Note: the PDK is modified. The flow below ran on ASAP7 with modified .lib files, in which the cells' delays, pin capacitances and power were randomly rescaled. The results are therefore not those of the original ASAP7. The other PDK files (.lef, .gds, wire RC) are unchanged.

==> src/rtl/coincidence_stimulus_gen.sv <==
// coincidence_stimulus_gen
// Burst generator for leader/follower pulse pairs that drive the button_A/button_B
// inputs of the coincidence path. On start it emits `count` frames. In each frame
// the follower pulse trails the leader pulse by `delay` cycles. All outputs are registered.
module coincidence_stimulus_gen #(
    parameter int CNT_W = 8,
    parameter int PER_W = 16
) (
    input  logic             clk,
    input  logic             rst,
    input  logic             start,
    input  logic             abort,
    input  logic             lead_sel,
    input  logic [CNT_W-1:0] delay,
    input  logic [CNT_W-1:0] width,
    input  logic [PER_W-1:0] period,
    input  logic [CNT_W-1:0] count,
    output logic             pulse_A,
    output logic             pulse_B,
    output logic             busy,
    output logic             done,
    output logic [CNT_W-1:0] pulses_sent
);

    // Frame arithmetic is one bit wider than period, so delay+width+1 cannot overflow.
    localparam int FW = PER_W + 1;

    typedef enum logic [1:0] {S_IDLE, S_RUN, S_DONE} state_t;

    state_t           state_q;
    logic             lsel_q;
    logic [CNT_W-1:0] delay_q;
    logic [CNT_W-1:0] ew_q;
    logic [CNT_W-1:0] count_q;
    logic [CNT_W-1:0] sent_q;
    logic [FW-1:0]    flen_q;
    logic [FW-1:0]    fc_q;
    logic             pulse_a_q;
    logic             pulse_b_q;
    logic             busy_q;
    logic             done_q;

    logic [CNT_W-1:0] ew_d;
    logic [FW-1:0]    min_len_d;
    logic [FW-1:0]    flen_d;
    logic [FW-1:0]    fc_d;
    logic [CNT_W-1:0] sent_d;
    logic [1:0]       pair_start_d;
    logic [1:0]       pair_first_d;
    logic [1:0]       pair_next_d;
    logic             frame_end_d;

    // Returns {A, B} for frame offset fc. lsel=0 means A leads.
    function automatic logic [1:0] pulse_pair(input logic [FW-1:0]    fc,
                                              input logic [CNT_W-1:0] dly,
                                              input logic [CNT_W-1:0] ew,
                                              input logic             lsel);
        logic lead;
        logic fol;
        lead = (fc < FW'(ew));
        fol  = (fc >= FW'(dly)) && (fc < (FW'(dly) + FW'(ew)));
        return lsel ? {fol, lead} : {lead, fol};
    endfunction

    // Clamp the incoming configuration and precompute the next frame step.
    always_comb begin
        ew_d         = (width == '0) ? CNT_W'(1) : width;
        min_len_d    = FW'(delay) + FW'(ew_d) + FW'(1);
        flen_d       = (FW'(period) > min_len_d) ? FW'(period) : min_len_d;
        fc_d         = fc_q + FW'(1);
        sent_d       = sent_q + CNT_W'(1);
        frame_end_d  = (fc_q == (flen_q - FW'(1)));
        pair_start_d = pulse_pair('0, delay, ew_d, lead_sel);
        pair_first_d = pulse_pair('0, delay_q, ew_q, lsel_q);
        pair_next_d  = pulse_pair(fc_d, delay_q, ew_q, lsel_q);
    end

    // Control FSM. Each output register is loaded with the value for the next cycle.
    always_ff @(posedge clk) begin
        if (rst) begin
            state_q   <= S_IDLE;
            fc_q      <= '0;
            sent_q    <= '0;
            pulse_a_q <= 1'b0;
            pulse_b_q <= 1'b0;
            busy_q    <= 1'b0;
            done_q    <= 1'b0;
        end else begin
            case (state_q)
                S_IDLE: begin
                    pulse_a_q <= 1'b0;
                    pulse_b_q <= 1'b0;
                    busy_q    <= 1'b0;
                    done_q    <= 1'b0;
                    if (start) begin
                        lsel_q  <= lead_sel;
                        delay_q <= delay;
                        ew_q    <= ew_d;
                        flen_q  <= flen_d;
                        count_q <= count;
                        sent_q  <= '0;
                        fc_q    <= '0;
                        if (count == '0) begin
                            state_q <= S_DONE;
                            done_q  <= 1'b1;
                        end else begin
                            state_q                <= S_RUN;
                            busy_q                 <= 1'b1;
                            {pulse_a_q, pulse_b_q} <= pair_start_d;
                        end
                    end
                end
                S_RUN: begin
                    if (abort) begin
                        state_q   <= S_IDLE;
                        pulse_a_q <= 1'b0;
                        pulse_b_q <= 1'b0;
                        busy_q    <= 1'b0;
                    end else if (frame_end_d) begin
                        sent_q <= sent_d;
                        if (sent_d == count_q) begin
                            state_q   <= S_DONE;
                            pulse_a_q <= 1'b0;
                            pulse_b_q <= 1'b0;
                            busy_q    <= 1'b0;
                            done_q    <= 1'b1;
                        end else begin
                            fc_q                   <= '0;
                            {pulse_a_q, pulse_b_q} <= pair_first_d;
                        end
                    end else begin
                        fc_q                   <= fc_d;
                        {pulse_a_q, pulse_b_q} <= pair_next_d;
                    end
                end
                default: begin
                    // DONE lasts one cycle. An abort here leads to the same IDLE state.
                    state_q <= S_IDLE;
                    done_q  <= 1'b0;
                end
            endcase
        end
    end

    assign pulse_A     = pulse_a_q;
    assign pulse_B     = pulse_b_q;
    assign busy        = busy_q;
    assign done        = done_q;
    assign pulses_sent = sent_q;

endmodule

==> config.mk <==
export PLATFORM = asap7
export DESIGN_NAME = coincidence_stimulus_gen
export DESIGN_NICKNAME = d
export VERILOG_FILES = /design/src/rtl/coincidence_stimulus_gen.sv
export SDC_FILE = /design/constraint.sdc
export NUM_CORES = 1
export LEC_CHECK = 0
export BUFFER_PORTS_ARGS = -buffer_cell BUFx3_ASAP7_75t_R
export CAP_MARGIN = 20
export CORE_ASPECT_RATIO = 1.2
export CORE_MARGIN = 1
export CORE_UTILIZATION = 29
export CORNER = TC
export CTS_BUF_LIST = BUFx2_ASAP7_75t_R BUFx4_ASAP7_75t_R BUFx8_ASAP7_75t_R
export DETAILED_ROUTE_END_ITERATION = 10
export PLACE_DENSITY = 0.47
export SLEW_MARGIN = 15
export SYNTH_ARGS = -nofsm -noshare
export SYNTH_HDL_FRONTEND = slang
export SYNTH_SLANG_ARGS = --single-unit
export TC_NLDM_LIB_FILES = /design/modified/asap7sc7p5t_AO_RVT_TT_nldm_211120.lib /design/modified/asap7sc7p5t_INVBUF_RVT_TT_nldm_220122.lib /design/modified/asap7sc7p5t_OA_RVT_TT_nldm_211120.lib /design/modified/asap7sc7p5t_SIMPLE_RVT_TT_nldm_211120.lib /design/modified/asap7sc7p5t_SEQ_RVT_TT_nldm_220123.lib
==> constraint.sdc <==
# times in ps, capacitances in fF
create_clock -name clk -period 610 [get_ports clk]
set_input_delay 61 -clock clk [delete_from_list [all_inputs] [get_ports clk]]
set_output_delay 61 -clock clk [all_outputs]
set_load 2 [all_outputs]
==> asap7_excerpts/config.mk <==
# Excerpt of asap7/config.mk
# A value set with ?= is a default, which the design's own settings replace.
export DONT_USE_CELLS          = *x1p*_ASAP7* *xp*_ASAP7*
export DONT_USE_CELLS          += SDF* ICG*
export MIN_ROUTING_LAYER       ?= M2
export MIN_CLK_ROUTING_LAYER   ?= M4
export MAX_ROUTING_LAYER       ?= M7
==> asap7_excerpts/tech.lef <==
# Excerpt of asap7/lef/asap7_tech_1x_201209.lef
LAYER M1
  TYPE ROUTING ;
  DIRECTION VERTICAL ;
  PITCH 0.036 ;
  WIDTH 0.018 ;
END M1
LAYER M2
  TYPE ROUTING ;
  DIRECTION HORIZONTAL ;
  WIDTH 0.018 ;
  PITCH 0.045 0.036 ;
END M2
LAYER M3
  TYPE ROUTING ;
  DIRECTION VERTICAL ;
  PITCH 0.036 ;
  WIDTH 0.018 ;
END M3
LAYER M4
  TYPE ROUTING ;
  DIRECTION HORIZONTAL ;
  PITCH 0.048 ;
  WIDTH 0.024 ;
END M4
LAYER M5
  TYPE ROUTING ;
  DIRECTION VERTICAL ;
  PITCH 0.048 ;
  WIDTH 0.024 ;
END M5
LAYER M6
  TYPE ROUTING ;
  DIRECTION HORIZONTAL ;
  PITCH 0.064 ;
  WIDTH 0.032 ;
END M6
LAYER M7
  TYPE ROUTING ;
  DIRECTION VERTICAL ;
  PITCH 0.064 ;
  WIDTH 0.032 ;
  TYPE ROUTING ;
  DIRECTION VERTICAL ;
END M7
# Excerpt of asap7/lef/asap7sc7p5t_28_R_1x_220121a.lef
SITE asap7sc7p5t
  CLASS CORE ;
  SIZE 0.054 BY 0.270 ;
END asap7sc7p5t
==> asap7_excerpts/setRC.tcl <==
# Excerpt of asap7/setRC.tcl
# kohm/um and fF/um, for estimates until the routed wires are extracted.
set_layer_rc -layer M2 -resistance 4.62311E-02 -capacitance 1.84542E-01
set_layer_rc -layer M3 -resistance 3.63251E-02 -capacitance 1.53955E-01
set_layer_rc -layer M4 -resistance 2.03083E-02 -capacitance 1.89434E-01
set_layer_rc -layer M5 -resistance 1.93005E-02 -capacitance 1.71593E-01
set_layer_rc -layer M6 -resistance 1.18619E-02 -capacitance 1.76146E-01
set_layer_rc -layer M7 -resistance 1.25311E-02 -capacitance 1.47030E-01
set_wire_rc -signal -resistance 3.23151E-02 -capacitance 1.73323E-01
set_wire_rc -clock -resistance 5.13971E-02 -capacitance 1.44549E-01
==> asap7_excerpts/modified/cells.lib <==
/* modified .lib: these are not the original PDK's values */
/* Excerpt of the modified library that the flow read. It holds, for a selection of cell families,
   the type with the most total area after synthesis (run 1). Some cells of the worst setup path
   after layout (run 1) are included. Some of that path's arcs have their delay table, with only the
   index points near the path's slews and loads. Of an arc's conditions, only those that set its
   delay on the path are kept. The other tables are samples, cut to their first index points. All
   files have the units and conditions of the first. Everything else is left out. */
/* /design/modified/asap7sc7p5t_AO_RVT_TT_nldm_211120.lib (modified) */
library (asap7sc7p5t_AO_RVT_TT_nldm_211120) {
  delay_model : table_lookup;
  capacitive_load_unit (1,ff);
  leakage_power_unit : "1pW";
  time_unit : "1ps";
  voltage_unit : "1V";
  input_threshold_pct_fall : 50;
  input_threshold_pct_rise : 50;
  nom_voltage : 0.7;
  output_threshold_pct_fall : 50;
  output_threshold_pct_rise : 50;
  slew_lower_threshold_pct_fall : 10;
  slew_lower_threshold_pct_rise : 10;
  slew_upper_threshold_pct_fall : 90;
  slew_upper_threshold_pct_rise : 90;
  lu_table_template (delay_template_7x7_x1) {
    variable_1 : input_net_transition;
    variable_2 : total_output_net_capacitance;
  }
  power_lut_template (power_template_7x7_x1) {
    variable_1 : input_transition_time;
    variable_2 : total_output_net_capacitance;
  }
  cell (AO21x1_ASAP7_75t_R) {
    area : 0.08748;
    leakage_power () {
      value : 115.266;
    }
    pin (Y) {
      direction : output;
      function : "(A1 * A2) + (B)";
      max_capacitance : 46.08;
      internal_power () {
        related_pin : "B";
        when : "(!A1 * !A2)";
        rise_power (power_template_7x7_x1) {
          index_1 ("5, 10, 20");
          index_2 ("0.72, 1.44, 2.88");
          values ( \
            "0.0707504, 0.0735882, 0.0759115", \
            "0.0678384, 0.0705159, 0.0729246", \
            "0.0649852, 0.0672418, 0.0702814" \
          );
        }
      }
    }
    pin (A1) {
      direction : input;
      capacitance : 0.500422;
      rise_capacitance : 0.500422;
      fall_capacitance : 0.492731;
    }
    pin (A2) {
      direction : input;
      capacitance : 0.513018;
      rise_capacitance : 0.513018;
      fall_capacitance : 0.512649;
    }
    pin (B) {
      direction : input;
      capacitance : 0.513663;
      rise_capacitance : 0.508059;
      fall_capacitance : 0.513663;
    }
  }
  cell (AOI211x1_ASAP7_75t_R) {
    area : 0.17496;
    pin (Y) {
      direction : output;
      function : "(!A1 * !B * !C) + (!A2 * !B * !C)";
      max_capacitance : 46.08;
      timing () {
        related_pin : "A1";
        timing_sense : negative_unate;
        timing_type : combinational;
        cell_rise (delay_template_7x7_x1) {
          index_1 ("5, 10, 20");
          index_2 ("0.72, 1.44");
          values ( \
            "11.2923, 14.8592", \
            "12.3999, 15.9763", \
            "14.2421, 17.8619" \
          );
        }
      }
    }
    pin (A1) {
      direction : input;
      capacitance : 0.739217;
      rise_capacitance : 0.732025;
      fall_capacitance : 0.739217;
    }
    pin (A2) {
      direction : input;
      capacitance : 0.814552;
      rise_capacitance : 0.800347;
      fall_capacitance : 0.814552;
    }
    pin (B) {
      direction : input;
      capacitance : 0.792605;
      rise_capacitance : 0.780267;
      fall_capacitance : 0.792605;
    }
    pin (C) {
      direction : input;
      capacitance : 0.867771;
      rise_capacitance : 0.867771;
      fall_capacitance : 0.867159;
    }
  }
}
/* /design/modified/asap7sc7p5t_INVBUF_RVT_TT_nldm_220122.lib (modified) */
library (asap7sc7p5t_INVBUF_RVT_TT_nldm_211120) {
  lu_table_template (delay_template_7x7_x1) {
    variable_1 : input_net_transition;
    variable_2 : total_output_net_capacitance;
  }
  cell (BUFx2_ASAP7_75t_R) {
    area : 0.0729;
    leakage_power () {
      value : 226.467;
    }
    pin (Y) {
      direction : output;
      function : "A";
      max_capacitance : 92.16;
      timing () {
        related_pin : "A";
        timing_sense : positive_unate;
        timing_type : combinational;
        cell_rise (delay_template_7x7_x1) {
          index_1 ("5, 10, 20");
          index_2 ("1.44, 2.88, 5.76");
          values ( \
            "19.3672, 23.159, 29.9919", \
            "21.4002, 25.1123, 32.0704", \
            "25.0947, 28.8319, 35.6347" \
          );
        }
      }
    }
    pin (A) {
      direction : input;
      capacitance : 0.641135;
      rise_capacitance : 0.641135;
      fall_capacitance : 0.641076;
    }
  }
  cell (INVx1_ASAP7_75t_R) {
    area : 0.04374;
    leakage_power () {
      value : 48.6009;
    }
    pin (Y) {
      direction : output;
      function : "!A";
      max_capacitance : 46.08;
      timing () {
        related_pin : "A";
        timing_sense : negative_unate;
        timing_type : combinational;
        cell_fall (delay_template_7x7_x1) {
          index_1 ("10, 20");
          index_2 ("1.44, 2.88");
          values ( \
            "14.2234, 20.7715", \
            "18.724, 25.7624" \
          );
        }
      }
    }
    pin (A) {
      direction : input;
      capacitance : 0.52074;
      rise_capacitance : 0.52074;
      fall_capacitance : 0.520503;
    }
  }
}
/* /design/modified/asap7sc7p5t_OA_RVT_TT_nldm_211120.lib (modified) */
library (asap7sc7p5t_OA_RVT_TT_nldm_211120) {
  lu_table_template (delay_template_7x7_x1) {
    variable_1 : input_net_transition;
    variable_2 : total_output_net_capacitance;
  }
  cell (OA21x2_ASAP7_75t_R) {
    area : 0.10206;
    leakage_power () {
      value : 204.495;
    }
    pin (Y) {
      direction : output;
      function : "(A1 * B) + (A2 * B)";
      max_capacitance : 92.16;
      timing () {
        related_pin : "A2";
        timing_sense : positive_unate;
        timing_type : combinational;
        cell_rise (delay_template_7x7_x1) {
          index_1 ("20, 40, 80");
          index_2 ("1.44, 2.88");
          values ( \
            "28.3421, 32.5315", \
            "34.4174, 38.6642", \
            "42.3997, 46.6788" \
          );
        }
      }
    }
    pin (A1) {
      direction : input;
      capacitance : 0.604606;
      rise_capacitance : 0.596388;
      fall_capacitance : 0.604606;
    }
    pin (A2) {
      direction : input;
      capacitance : 0.637531;
      rise_capacitance : 0.636477;
      fall_capacitance : 0.637531;
    }
    pin (B) {
      direction : input;
      capacitance : 0.624193;
      rise_capacitance : 0.624193;
      fall_capacitance : 0.615971;
    }
  }
}
/* /design/modified/asap7sc7p5t_SIMPLE_RVT_TT_nldm_211120.lib (modified) */
library (asap7sc7p5t_SIMPLE_RVT_TT_nldm_211120) {
  lu_table_template (delay_template_7x7_x1) {
    variable_1 : input_net_transition;
    variable_2 : total_output_net_capacitance;
  }
  power_lut_template (power_template_7x7_x1) {
    variable_1 : input_transition_time;
    variable_2 : total_output_net_capacitance;
  }
  cell (AND3x1_ASAP7_75t_R) {
    area : 0.08748;
    leakage_power () {
      value : 135.018;
    }
    pin (Y) {
      direction : output;
      function : "(A * B * C)";
      max_capacitance : 46.08;
      timing () {
        related_pin : "A";
        timing_sense : positive_unate;
        timing_type : combinational;
        cell_rise (delay_template_7x7_x1) {
          index_1 ("5, 10, 20");
          index_2 ("0.72, 1.44, 2.88");
          values ( \
            "19.7129, 23.117, 28.9388", \
            "20.8791, 24.3258, 30.0807", \
            "23.4586, 26.8062, 32.6178" \
          );
        }
      }
    }
    pin (A) {
      direction : input;
      capacitance : 0.619243;
      rise_capacitance : 0.618557;
      fall_capacitance : 0.619243;
    }
    pin (B) {
      direction : input;
      capacitance : 0.580666;
      rise_capacitance : 0.580666;
      fall_capacitance : 0.568156;
    }
    pin (C) {
      direction : input;
      capacitance : 0.579904;
      rise_capacitance : 0.579904;
      fall_capacitance : 0.566241;
    }
  }
  cell (FAx1_ASAP7_75t_R) {
    area : 0.20412;
    pin (CON) {
      direction : output;
      function : "(!A * !B) + (!A * !CI) + (!B * !CI)";
      max_capacitance : 46.08;
      timing () {
        related_pin : "CI";
        timing_sense : negative_unate;
        timing_type : combinational;
        when : "(!A * B)";
        cell_rise (delay_template_7x7_x1) {
          index_1 ("5, 10, 20");
          index_2 ("0.72, 1.44, 2.88");
          values ( \
            "27.0526, 35.5638, 52.2387", \
            "29.3056, 37.7813, 54.4698", \
            "33.7118, 42.3149, 58.9806" \
          );
        }
      }
    }
    pin (SN) {
      direction : output;
      function : "(A * B * !CI) + (A * !B * CI) + (!A * B * CI) + (!A * !B * !CI)";
      max_capacitance : 46.08;
    }
    pin (A) {
      direction : input;
      capacitance : 1.71734;
      rise_capacitance : 1.71389;
      fall_capacitance : 1.71734;
    }
    pin (B) {
      direction : input;
      capacitance : 1.87691;
      rise_capacitance : 1.87611;
      fall_capacitance : 1.87691;
    }
    pin (CI) {
      direction : input;
      capacitance : 1.40479;
      rise_capacitance : 1.40276;
      fall_capacitance : 1.40479;
    }
  }
  cell (MAJx2_ASAP7_75t_R) {
    area : 0.13122;
    leakage_power () {
      value : 200.574;
    }
    pin (Y) {
      direction : output;
      function : "(A * B) + (A * C) + (B * C)";
      max_capacitance : 92.16;
    }
    pin (A) {
      direction : input;
      capacitance : 0.561761;
      rise_capacitance : 0.561419;
      fall_capacitance : 0.561761;
    }
    pin (B) {
      direction : input;
      capacitance : 1.06005;
      rise_capacitance : 1.05164;
      fall_capacitance : 1.06005;
    }
    pin (C) {
      direction : input;
      capacitance : 0.901469;
      rise_capacitance : 0.901469;
      fall_capacitance : 0.900687;
    }
  }
  cell (NAND2x1_ASAP7_75t_R) {
    area : 0.08748;
    leakage_power () {
      value : 135.029;
    }
    pin (Y) {
      direction : output;
      function : "(!A) + (!B)";
      max_capacitance : 46.08;
      timing () {
        related_pin : "B";
        timing_sense : negative_unate;
        timing_type : combinational;
        cell_rise (delay_template_7x7_x1) {
          index_1 ("20, 40");
          index_2 ("0.72, 1.44");
          values ( \
            "11.1791, 14.0951", \
            "14.9318, 18.9103" \
          );
        }
      }
    }
    pin (A) {
      direction : input;
      capacitance : 1.03969;
      rise_capacitance : 1.03969;
      fall_capacitance : 1.00167;
    }
    pin (B) {
      direction : input;
      capacitance : 1.03985;
      rise_capacitance : 1.03829;
      fall_capacitance : 1.03985;
    }
  }
  cell (NOR2x1_ASAP7_75t_R) {
    area : 0.08748;
    leakage_power () {
      value : 69.7534;
    }
    pin (Y) {
      direction : output;
      function : "(!A * !B)";
      max_capacitance : 46.08;
      timing () {
        related_pin : "A";
        timing_sense : negative_unate;
        timing_type : combinational;
        cell_rise (delay_template_7x7_x1) {
          index_1 ("5, 10, 20, 40");
          index_2 ("0.72, 1.44");
          values ( \
            "9.4011, 12.243", \
            "10.9242, 13.7885", \
            "13.3423, 16.5296", \
            "16.5669, 20.4063" \
          );
        }
      }
    }
    pin (A) {
      direction : input;
      capacitance : 0.971319;
      rise_capacitance : 0.934831;
      fall_capacitance : 0.971319;
    }
    pin (B) {
      direction : input;
      capacitance : 0.986665;
      rise_capacitance : 0.986665;
      fall_capacitance : 0.984269;
    }
  }
  cell (OR2x2_ASAP7_75t_R) {
    area : 0.08748;
    pin (Y) {
      direction : output;
      function : "(A) + (B)";
      max_capacitance : 92.16;
      timing () {
        related_pin : "B";
        timing_sense : positive_unate;
        timing_type : combinational;
        cell_rise (delay_template_7x7_x1) {
          index_1 ("10, 20, 40");
          index_2 ("1.44, 2.88, 5.76");
          values ( \
            "15.4698, 18.2005, 23.0032", \
            "18.1165, 20.7753, 25.5646", \
            "22.5205, 25.2361, 30.0744" \
          );
        }
      }
    }
    pin (A) {
      direction : input;
      capacitance : 0.405374;
      rise_capacitance : 0.396366;
      fall_capacitance : 0.405374;
    }
    pin (B) {
      direction : input;
      capacitance : 0.416611;
      rise_capacitance : 0.416611;
      fall_capacitance : 0.415647;
    }
  }
  cell (OR3x1_ASAP7_75t_R) {
    area : 0.08748;
    leakage_power () {
      value : 88.9079;
    }
    pin (Y) {
      direction : output;
      function : "(A) + (B) + (C)";
      max_capacitance : 46.08;
    }
    pin (A) {
      direction : input;
      capacitance : 0.473207;
      rise_capacitance : 0.473207;
      fall_capacitance : 0.47153;
    }
    pin (B) {
      direction : input;
      capacitance : 0.44245;
      rise_capacitance : 0.433394;
      fall_capacitance : 0.44245;
    }
    pin (C) {
      direction : input;
      capacitance : 0.442678;
      rise_capacitance : 0.432778;
      fall_capacitance : 0.442678;
    }
  }
  cell (XNOR2x2_ASAP7_75t_R) {
    area : 0.16038;
    leakage_power () {
      value : 236.537;
    }
    pin (Y) {
      direction : output;
      function : "(A * B) + (!A * !B)";
      max_capacitance : 92.16;
      timing () {
        related_pin : "B";
        timing_sense : negative_unate;
        timing_type : combinational;
        when : "!A";
        cell_fall (delay_template_7x7_x1) {
          index_1 ("5, 10, 20");
          index_2 ("1.44, 2.88, 5.76");
          values ( \
            "40.6141, 44.9627, 52.0329", \
            "42.3796, 46.688, 53.7644", \
            "45.5035, 49.8408, 56.9078" \
          );
        }
      }
      internal_power () {
        related_pin : "B";
        when : "!A";
        rise_power (power_template_7x7_x1) {
          index_1 ("5, 10");
          index_2 ("1.44, 2.88, 5.76");
          values ( \
            "0.362371, 0.368171, 0.373871", \
            "0.359442, 0.365001, 0.370492" \
          );
        }
      }
    }
    pin (A) {
      direction : input;
      capacitance : 0.768397;
      rise_capacitance : 0.76503;
      fall_capacitance : 0.768397;
    }
    pin (B) {
      direction : input;
      capacitance : 0.742875;
      rise_capacitance : 0.742875;
      fall_capacitance : 0.660258;
    }
  }
}
/* /design/modified/asap7sc7p5t_SEQ_RVT_TT_nldm_220123.lib (modified) */
library (asap7sc7p5t_SEQ_RVT_TT_nldm_220123) {
  lu_table_template (delay_template_7x7) {
    variable_1 : input_net_transition;
    variable_2 : total_output_net_capacitance;
  }
  power_lut_template (passive_power_template_7x1) {
    variable_1 : input_transition_time;
  }
  cell (DFFHQNx1_ASAP7_75t_R) {
    area : 0.2916;
    leakage_power () {
      value : 307.848;
    }
    pin (QN) {
      direction : output;
      function : "IQN";
      max_capacitance : 46.08;
      timing () {
        related_pin : "CLK";
        timing_sense : non_unate;
        timing_type : rising_edge;
        cell_rise (delay_template_7x7) {
          index_1 ("20, 40, 80");
          index_2 ("1.44, 2.88, 5.76");
          values ( \
            "48.237, 54.9836, 66.2945", \
            "52.8295, 59.581, 70.8882", \
            "59.1433, 65.899, 77.2099" \
          );
        }
      }
    }
    pin (CLK) {
      direction : input;
      capacitance : 0.550694;
      rise_capacitance : 0.550382;
      fall_capacitance : 0.550694;
      internal_power () {
        when : "(!D * !QN)";
        fall_power (passive_power_template_7x1) {
          index_1 ("5, 10, 20");
          values ( \
            "0.539407, 0.536181, 0.530636" \
          );
        }
      }
    }
    pin (D) {
      direction : input;
      capacitance : 0.648234;
      rise_capacitance : 0.648234;
      fall_capacitance : 0.644619;
    }
    ff (IQN,IQNN) {
      clocked_on : "CLK";
      next_state : "!D";
    }
  }
}
# results with the modified .lib
* The excerpt's cells in the synthesized netlist (run 1)
Instances and area:
- DFFHQNx1 | number 72, total area 20.995 sq um
- XNOR2x2 | number 32, total area 5.132 sq um
- AO21x1 | number 52, total area 4.549 sq um
- NOR2x1 | number 48, total area 4.199 sq um
- OA21x2 | number 39, total area 3.980 sq um
- NAND2x1 | number 43, total area 3.762 sq um
- AND3x1 | number 38, total area 3.324 sq um
- OR3x1 | number 38, total area 3.324 sq um
- INVx1 | number 69, total area 3.018 sq um
- BUFx2 | number 36, total area 2.624 sq um
- OR2x2 | number 20, total area 1.750 sq um
- MAJx2 | number 13, total area 1.706 sq um
- AOI211x1 | number 8, total area 1.400 sq um
- FAx1 | number 4, total area 0.816 sq um
- other types (31) | number 232, total area 29.568 sq um
- total | number 744, total area 90.148 sq um

* Slew, load and delay along the final worst setup path (run 1)
Loads are pin plus wire capacitance. Wire resistance can move a delay away from a plain table lookup.
Start of the path: path kind register to register, clock arrival at the launching flip-flop 79.6 ps
Arc by arc:
- DFFHQNx1 | timing arc CLK->QN, edge in and out rise->rise, input wire delay 0.0 ps, slew at the input 34.0 ps, fanout 5, output load 5.20 fF, cell delay 67.0 ps, output arrival 146.7 ps
- FAx1 | timing arc B->CON, edge in and out rise->fall, input wire delay 0.6 ps, slew at the input 49.6 ps, fanout 2, output load 1.70 fF, cell delay 51.1 ps, output arrival 198.3 ps
- MAJx2 | timing arc C->Y, edge in and out fall->fall, input wire delay 0.2 ps, slew at the input 58.3 ps, fanout 2, output load 2.06 fF, cell delay 61.1 ps, output arrival 259.6 ps
- NAND2x1 | timing arc B->Y, edge in and out fall->rise, input wire delay 0.3 ps, slew at the input 21.7 ps, fanout 1, output load 0.66 fF, cell delay 11.2 ps, output arrival 271.1 ps
- OA21x2 | timing arc B->Y, edge in and out rise->rise, input wire delay 0.0 ps, slew at the input 12.8 ps, fanout 1, output load 0.56 fF, cell delay 24.1 ps, output arrival 295.2 ps
- INVx1 | timing arc A->Y, edge in and out rise->fall, input wire delay 0.0 ps, slew at the input 11.2 ps, fanout 1, output load 1.54 fF, cell delay 15.2 ps, output arrival 310.4 ps
- FAx1 | timing arc CI->CON, edge in and out fall->rise, input wire delay 0.1 ps, slew at the input 18.7 ps, fanout 2, output load 1.94 fF, cell delay 47.5 ps, output arrival 358.0 ps
- MAJx2 | timing arc C->Y, edge in and out rise->rise, input wire delay 0.2 ps, slew at the input 80.4 ps, fanout 1, output load 0.96 fF, cell delay 52.9 ps, output arrival 411.1 ps
- MAJx2 | timing arc C->Y, edge in and out rise->rise, input wire delay 0.1 ps, slew at the input 18.2 ps, fanout 1, output load 0.89 fF, cell delay 36.5 ps, output arrival 447.7 ps
- XNOR2x2 | timing arc B->Y, edge in and out rise->fall, input wire delay 0.1 ps, slew at the input 16.8 ps, fanout 3, output load 2.75 fF, cell delay 48.4 ps, output arrival 496.2 ps
- NOR2x1 | timing arc A->Y, edge in and out fall->rise, input wire delay 0.1 ps, slew at the input 19.7 ps, fanout 3, output load 1.43 fF, cell delay 16.4 ps, output arrival 512.6 ps
- OR2x2 | timing arc B->Y, edge in and out rise->rise, input wire delay 0.1 ps, slew at the input 24.6 ps, fanout 1, output load 1.12 fF, cell delay 18.5 ps, output arrival 531.3 ps
- OAI21x1 | timing arc A2->Y, edge in and out rise->fall, input wire delay 0.1 ps, slew at the input 7.8 ps, fanout 1, output load 0.47 fF, cell delay 8.9 ps, output arrival 540.2 ps
- OR3x1 | timing arc C->Y, edge in and out fall->fall, input wire delay 0.0 ps, slew at the input 13.3 ps, fanout 2, output load 1.18 fF, cell delay 25.3 ps, output arrival 565.5 ps
- OR3x1 | timing arc C->Y, edge in and out fall->fall, input wire delay 0.1 ps, slew at the input 12.0 ps, fanout 1, output load 0.57 fF, cell delay 22.7 ps, output arrival 588.3 ps
- AO21x1 | timing arc A2->Y, edge in and out fall->fall, input wire delay 0.0 ps, slew at the input 8.5 ps, fanout 2, output load 1.75 fF, cell delay 20.4 ps, output arrival 608.7 ps
- AOI211x1 | timing arc A1->Y, edge in and out fall->rise, input wire delay 0.1 ps, slew at the input 14.3 ps, fanout 1, output load 1.04 fF, cell delay 14.8 ps, output arrival 623.6 ps
- OA21x2 | timing arc A2->Y, edge in and out rise->rise, input wire delay 0.1 ps, slew at the input 24.7 ps, fanout 1, output load 0.70 fF, cell delay 27.6 ps, output arrival 651.4 ps
End of the path: arrival 651.4 ps, data required time 681.2 ps, path slack 29.8 ps

# results with the modified .lib
==> impl_summary.txt, run 1 <==
----------------------------------------------------
[Cells and area]
  Final layout net count ... 846
  Fraction of final layout cells with drive strength greater than 1 ... 36.78%
  Utilization of the core after routing ... 32.67%
  Area Overhead vs Synth ... 11.42%
  Post-Layout Cell Count ... 944
  Diodes inserted ... 0
  Fill cells ... 1520

[Yosys]
  Number of distinct standard cells referenced by the synthesized netlist ... 45
  Number of synthesized register bits ... 72
  Net count of the mapped netlist ... 793
  Post-Syn Area ... 90.15 µm²
  Number of synthesis warnings ... 1
  Fraction of registers with async set or reset after synthesis ... 0%
  Post-synth top area share ... 23.29%
  Top cells by area, synth ... DFFHQNx1_ASAP7_75t_R 23%, XNOR2x2_ASAP7_75t_R 5.7%, AO21x1_ASAP7_75t_R 5.0%
  Per-instance average area after synthesis ... 0.1212 µm²
  Most instantiated library cell after synthesis ... DFFHQNx1_ASAP7_75t_R
  Leading area contributor after synthesis ... DFFHQNx1_ASAP7_75t_R
  Post-synthesis cell count ... 744
  Most instantiated flip-flop cell in the synthesis netlist ... DFFHQNx1_ASAP7_75t_R
  Commonest cells post-synth ... 72 x DFFHQNx1_ASAP7_75t_R, 69 x INVx1_ASAP7_75t_R, 52 x AO21x1_ASAP7_75t_R
  Post-synthesis sequential area ratio ... 23.29%

[STA]
  Post-route worst hold slack ... 6.271 ps
  Remaining max-slew budget at the tightest pin ... 60.53%
  Hold violation count in the final report ... 0
  Total of endpoints with negative setup slack in the final report ... 0
  Setup repair after global routing missed its margin ... false
  Maximum clock frequency ... 1.724 GHz
  Pins Over Slew Limit ... 0
  Layout Skew ... 7.302 ps
  Slew of the pin with the lowest slew margin ... 126.3 ps
  Fin Setup TNS ... 0 ps
  Crit path time final ... 580.2 ps
  Post-route clock period utilization ... 95.11%

[Route]
  Number of vias in the routed layout ... 6668
  Antenna Violating Nets Remaining ... 0
  Violation count after the first detailed-route iteration ... 142
  Drc violations ... 0
  Average wire per cell in the routed design ... 2.158 µm
  Count of TritonRoute iterations in the first routing pass ... 3
  WL final ... 2037 µm
  Ratio of routed vias to standard cells ... 7.064

[Worst setup path]
  Startpoint of the most critical register-to-register path ... ew_q[1]
  Data required time at the worst endpoint ... 681 ps
  Worst endpoint data arrival time ... 651 ps
  Kind of end point of the critical path ... flop
  Critical path class ... flop to flop
  FF-to-FF End ... pulse_B
  Endpoint of the most critical setup path ... pulse_B
  Path depth of the worst reg2reg path ... 17
  Peak fanout along the critical path ... 5
  Setup slack of the most critical reg-to-reg path ... 30 ps
  Sort of element at the start of the critical path ... flop
  CP Launch Point ... ew_q[1]

[Floorplan]
  Number of cell rows ... 71
  Die outline area ... 385.6 µm²
  Die W ... 18.09 µm
  Initial Util ... 29.32%
  Boundary pin count ... 57
  Die Height ... 21.31 µm
  Floorplan Core Area ... 307.4 µm²

[Clock network]
  Deepest clock path buffer count ... 2
  Post-CTS Hold Buffers ... 8
  Clock H-tree levels ... 3
  Resized cells post-CTS ... 0
  CTS Root Buffer Type ... BUFx4_ASAP7_75t_R
  CTS tree ... done
  Clock slew at the register clock pins of the worst setup and hold paths ... 36 ps
  Clock sinks ... 72
  Number of buffers added for setup after CTS ... 0
  Number of buffers created by CTS ... 9
  Worst-Skew Late Latency ... 81 ps

[Power and ir drop]
  Leakage ... 99.02 nW
  Power per cell area ... 4592 nW/µm²
  Worst voltage drop across the vdd grid ... 0.001248 V
  Post-layout total power ... 0.4612 mW

[Flow run]
  Max-cap violations ... 0

[Place]
  Buffers added on ports ... 56
  Final Wtd Congestion ... 0.5423
  Post-DP HPWL ... 1618 µm
  Total instance count after detailed placement ... 920

[Global routing]
  Pin count of the biggest net entering global routing ... 38
  GRT overflow ... 0
  Global-route wire length before repair ... 3166 µm
  Via count of the first global-routing pass ... 6133
  Tot GR Track Use ... 6.398%

[Outcome]
  Status ... finished, final reports clean

[Min path]
  Class of the tightest hold or removal check ... input pin to flop

----------------------------------------------------
-- critical path, stage by stage, from the launching register on --
cell and delay [ps]:
DFFHQNx1_ASAP7_75t_R 67, FAx1_ASAP7_75t_R 51, MAJx2_ASAP7_75t_R 61, NAND2x1_ASAP7_75t_R 11, OA21x2_ASAP7_75t_R 24, INVx1_ASAP7_75t_R 15
FAx1_ASAP7_75t_R 47, MAJx2_ASAP7_75t_R 53, MAJx2_ASAP7_75t_R 37, XNOR2x2_ASAP7_75t_R 48, NOR2x1_ASAP7_75t_R 16, OR2x2_ASAP7_75t_R 19
OAI21x1_ASAP7_75t_R 9, OR3x1_ASAP7_75t_R 25, OR3x1_ASAP7_75t_R 23, AO21x1_ASAP7_75t_R 20, AOI211x1_ASAP7_75t_R 15, OA21x2_ASAP7_75t_R 28
-- through the flow --
stage / instance area, µm² / setup slack, ps
floorplan: 90.15 / 38.83
global placement: 97.67 / 10.46
detailed placement: 97.67 / 10.26
CTS: 100.4 / 27.98
global route: 100.4 / 12.20
finish: 100.4 / 29.83
-- kinds of logic after synthesis --
logic type                 count (synthesis)  synth area share (%)
AOI/OAI and AO/OA                        195                 25.54
xor gates and xnor gates                  61                 10.90
buffers and inverters                    108                 6.680
and+or+nand+nor                          291                 30.79
adders and majority gates                 17                 2.798
DFF                                       72                 23.29
-- per-layer routing --
| metal | track usage [%] | routed length [µm] |
|---|---|---|
| M5 | 1.703 | 47 |
| M7 | 0 | 0 |
| M2 | 14.28 | 841 |
| M6 | 0 | 0 |
| M3 | 13.45 | 1050 |
| M4 | 1.499 | 98 |
-- worst min-delay path by stage --
stage / startpoint / endpoint / slack (ps) / cells after the start
2_1_floorplan: busy / busy / 52 / 2
3_3_place_gp: busy / busy / 55 / 2
3_5_place_dp: busy / busy / 54 / 2
4_1_cts: count[1] / count_q[1] / 2 / 2
5_1_grt: count[1] / count_q[1] / 0.3 / 2
6_report: count[1] / count_q[1] / 6 / 2
-- final cells by class --
cell class,count,area [µm²],share of cell area [%]
Clock buffer,9,0.9185,0.9145
Clock inverter,7,1.268,1.263
Inverter,69,3.018,3.005
Multi-Input combinational cell,564,63.13,62.85
Sequential cell,72,21.00,20.90
Tap cell,142,4.141,4.122
Timing Repair Buffer,81,6.969,6.939
-- state kept, by name, indices dropped and copies added (netlist names) --
signal and flops:
delay_q 8, flen_q 16, busy 1, count_q 8, lsel_q 1, done 1
fc_q 17, pulse_B 1, ew_q 8, pulses_sent 8, pulse_A 1, state_q 2
-- cell usage in the layout (no fill, tap or decap), types with 9 or more instances in the layout --
cell                  instances
AND2x2_ASAP7_75t_R           31
AND3x1_ASAP7_75t_R           38
AND4x1_ASAP7_75t_R           21
AND5x1_ASAP7_75t_R            9
AO21x1_ASAP7_75t_R           52
AOI21x1_ASAP7_75t_R          19
BUFx3_ASAP7_75t_R            73
BUFx4_ASAP7_75t_R             9
DFFHQNx1_ASAP7_75t_R         72
INVx1_ASAP7_75t_R            69
MAJx2_ASAP7_75t_R            13
NAND2x1_ASAP7_75t_R          43
NOR2x1_ASAP7_75t_R           48
OA211x2_ASAP7_75t_R          17
OA21x2_ASAP7_75t_R           39
OAI21x1_ASAP7_75t_R          18
OR2x2_ASAP7_75t_R            20
OR3x1_ASAP7_75t_R            38
OR4x1_ASAP7_75t_R            19
OR5x1_ASAP7_75t_R            12
XNOR2x2_ASAP7_75t_R          32
XOR2x2_ASAP7_75t_R           26
-- power by group --
part	internal [mW]	total (mW)	switching, mW
combinational	0.0820	0.178	0.0959
sequential	0.156	0.189	0.0323
clock	0.0258	0.0945	0.0687
total	0.264	0.461	0.197
Power figures use the tool's default switching activity.
==> run 2: changes to the inputs <==
--- a/config.mk
+++ b/config.mk
@@ -14,6 +14,7 @@
 export CTS_BUF_LIST = BUFx2_ASAP7_75t_R BUFx4_ASAP7_75t_R BUFx8_ASAP7_75t_R
 export DETAILED_ROUTE_END_ITERATION = 10
 export PLACE_DENSITY = 0.47
+export RECOVER_POWER = 25
 export SLEW_MARGIN = 15
 export SYNTH_ARGS = -nofsm -noshare
 export SYNTH_HDL_FRONTEND = slang
# results with the modified .lib
==> run 2 against run 1 <==
  * Worst setup slack about the same
  * Die area unchanged
  * Largest power group unchanged
  * First-iteration DRC count down 2.1%
  * Hold slack about the same
  * Critical endpoint unchanged
  * Final cell count stayed put
  * Via count increased by 0.10%
  * Sequential power about the same
==> impl_summary.txt, run 2 (synthesized netlist as in run 1, its figures left out) <==
----------------------------------------------------
[Global routing]
  Global-route wire length before repair ... 3166 µm (unchanged)
  Pin count of the biggest net entering global routing ... 38 (unchanged)
  GRT overflow ... 0 (unchanged)
  Tot GR Track Use ... 6.398% (unchanged)
  Via count of the first global-routing pass ... 6133 (unchanged)

[STA]
  Total of endpoints with negative setup slack in the final report ... 0 (unchanged)
  Hold violation count in the final report ... 0 (unchanged)
  Slew of the pin with the lowest slew margin ... 178.6 ps (+52.32 ps)
  Post-route worst hold slack ... 6.275 ps (+0.003220 ps)
  Pins Over Slew Limit ... 0 (unchanged)
  Crit path time final ... 580.2 ps (+0.0003000 ps)
  Maximum clock frequency ... 1.724 GHz (unchanged)
  Final Worst Setup Slack ... 29.83 ps (-0.0003000 ps)
  Post-route clock period utilization ... 95.11% (about the same)
  Fin Setup TNS ... 0 ps (unchanged)
  Layout Skew ... 7.300 ps (-0.001330 ps)
  Remaining max-slew budget at the tightest pin ... 44.19% (-16 points)
  Setup repair after global routing missed its margin ... false

[Route]
  Drc violations ... 0 (unchanged)
  Violation count after the first detailed-route iteration ... 139 (-2.1%)
  Count of TritonRoute iterations in the first routing pass ... 3 (unchanged)
  Average wire per cell in the routed design ... 2.159 µm (about the same)
  Ratio of routed vias to standard cells ... 7.071 (+0.10%)
  Antenna Violating Nets Remaining ... 0 (unchanged)
  WL final ... 2038 µm (about the same)
  Number of vias in the routed layout ... 6675 (+0.10%)

[Cells and area]
  Highest-count cells in the layout ignoring fill and taps ... 72 x DFFHQNx1_ASAP7_75t_R, 69 x INVx1_ASAP7_75t_R, 60 x BUFx3_ASAP7_75t_R
  Max FFs per register ... 17 (unchanged)
  Largest regs ... fc_q x17, flen_q x16
  Final layout net count ... 846 (unchanged)
  Fraction of final layout cells with drive strength greater than 1 ... 36.78% (unchanged)
  Diodes inserted ... 0 (unchanged)
  Area Overhead vs Synth ... 11.21%
  Register with the most flip-flops ... fc_q
  Most common library cell in the layout ignoring fill and taps ... DFFHQNx1_ASAP7_75t_R
  Fill cells ... 1532 (+0.79%)

[Worst setup path]
  Cell-by-cell listing of the critical path ... FAx1 > MAJx2 > NAND2x1 > OA21x2 > INVx1 > FAx1 > MAJx2 > MAJx2 > XNOR2x2 > NOR2x1 > OR2x2 > OAI21x1 > OR3x1 > OR3x1 > AO21x1 > AOI211x1 > OA21x2
  Sort of element at the start of the critical path ... flop
  Peak fanout along the critical path ... 5 (unchanged)
  Worst endpoint data arrival time ... 651 ps (about the same)
  CP Launch Point ... ew_q[1]
  Instance count on the critical path ... 17 (unchanged)
  FF-to-FF End ... pulse_B
  Path depth of the worst reg2reg path ... 17 (unchanged)
  Dominant cell type by count on the critical path ... MAJx2_ASAP7_75t_R
  Delay contributed by the slowest stage of the critical path ... 67 ps (about the same)
  Data required time at the worst endpoint ... 681 ps (about the same)
  Kind of cell with the highest combined delay on the critical path ... adder cells
  Setup slack of the most critical reg-to-reg path ... 30 ps (about the same)
  Buffers and inverters on the worst path ... 1 (unchanged)
  Startpoint of the most critical register-to-register path ... ew_q[1]
  Kind of end point of the critical path ... flop
  Critical path class ... flop to flop
  Endpoint of the most critical setup path ... pulse_B
  Critical path's slowest cell ... DFFHQNx1_ASAP7_75t_R

[Clock network]
  Number of buffers created by CTS ... 9 (unchanged)
  CTS Root Buffer Type ... BUFx4_ASAP7_75t_R
  Post-CTS Hold Buffers ... 8 (unchanged)
  Clock slew at the register clock pins of the worst setup and hold paths ... 36 ps (about the same)
  Number of buffers added for setup after CTS ... 0 (unchanged)
  CTS tree ... done
  Deepest clock path buffer count ... 2 (unchanged)
  Clock sinks ... 72 (unchanged)
  Resized cells post-CTS ... 0 (unchanged)
  Worst-Skew Late Latency ... 81 ps (about the same)
  Clock H-tree levels ... 3 (unchanged)

[Floorplan]
  Die Height ... 21.31 µm (unchanged)
  Die W ... 18.09 µm (unchanged)
  Floorplan Core Area ... 307.4 µm² (unchanged)
  Number of cell rows ... 71 (unchanged)
  Boundary pin count ... 57 (unchanged)
  Initial Util ... 29.32% (unchanged)
  Die outline area ... 385.6 µm² (unchanged)

[Outcome]
  Status ... finished, final reports clean

[Place]
  Final Wtd Congestion ... 0.5423 (unchanged)
  Place WS ... 10.26 ps (unchanged)
  Post-DP HPWL ... 1618 µm (unchanged)
  Buffers added on ports ... 56 (unchanged)

[Min path]
  Class of the tightest hold or removal check ... input pin to flop

[Power and ir drop]
  Post-layout total power ... 0.4610 mW (about the same)
  Leakage ... 97.73 nW (-1.3%)
  Power per cell area ... 4599 nW/µm² (+0.14%)
  Worst voltage drop across the vdd grid ... 0.001247 V (-0.11%)

[Flow run]
  Max-cap violations ... 0 (unchanged)

----------------------------------------------------
-- run 2: cell types whose count changed in the layout (fill, tap and decap cells not counted) --
cell and delta:
BUFx3_ASAP7_75t_R -13, BUFx2_ASAP7_75t_R +13
-- run 2: per-stage QoR --
step / cells / instance area [µm²] / util (%)
after floorplan: 744 / 90.15 / -
after global placement: 920 / 97.67 / 31.77
after detailed placement: 920 / 97.67 / 31.77
after CTS: 944 / 100.4 / 32.67
after global routing: 944 / 100.3 / 32.61
final: 944 / 100.3 / 32.61
-- run 2: report_power, final --
part	internal (mW)	switching, mW	total [mW]
clock network	0.0258	0.0687	0.0945
registers	0.156	0.0323	0.189
logic	0.0819	0.0959	0.178
-- run 2: how the worst min path moves through the flow --
stage	start	endpoint	slack (ps)	cells after the start
after global placement	busy	busy	55	2
after global routing	count[1]	count_q[1]	0.3	2
after detailed placement	busy	busy	54	2
final	count[1]	count_q[1]	6	2
after floorplan	busy	busy	52	2
after CTS	count[1]	count_q[1]	2	2
-- run 2: cell type report --
type / instances / area [µm²] / area share [%]
inverters: 69 / 3.018 / 3.010
multi-input cells: 564 / 63.13 / 62.97
well taps: 142 / 4.141 / 4.130
flip-flops and latches: 72 / 21.00 / 20.94
repair buffers: 81 / 6.780 / 6.763
clock buffers: 9 / 0.9185 / 0.9162
clock inverters: 7 / 1.268 / 1.265
-- run 2: metal layers --
metal	vias up	routed length [µm]	global-route usage, %
M2	3676	844	14.28
M3	207	1050	13.45
M6	0	0	0
M5	0	47	1.703
M4	33	95	1.499
M1	2759	-	-
M7	-	0	0
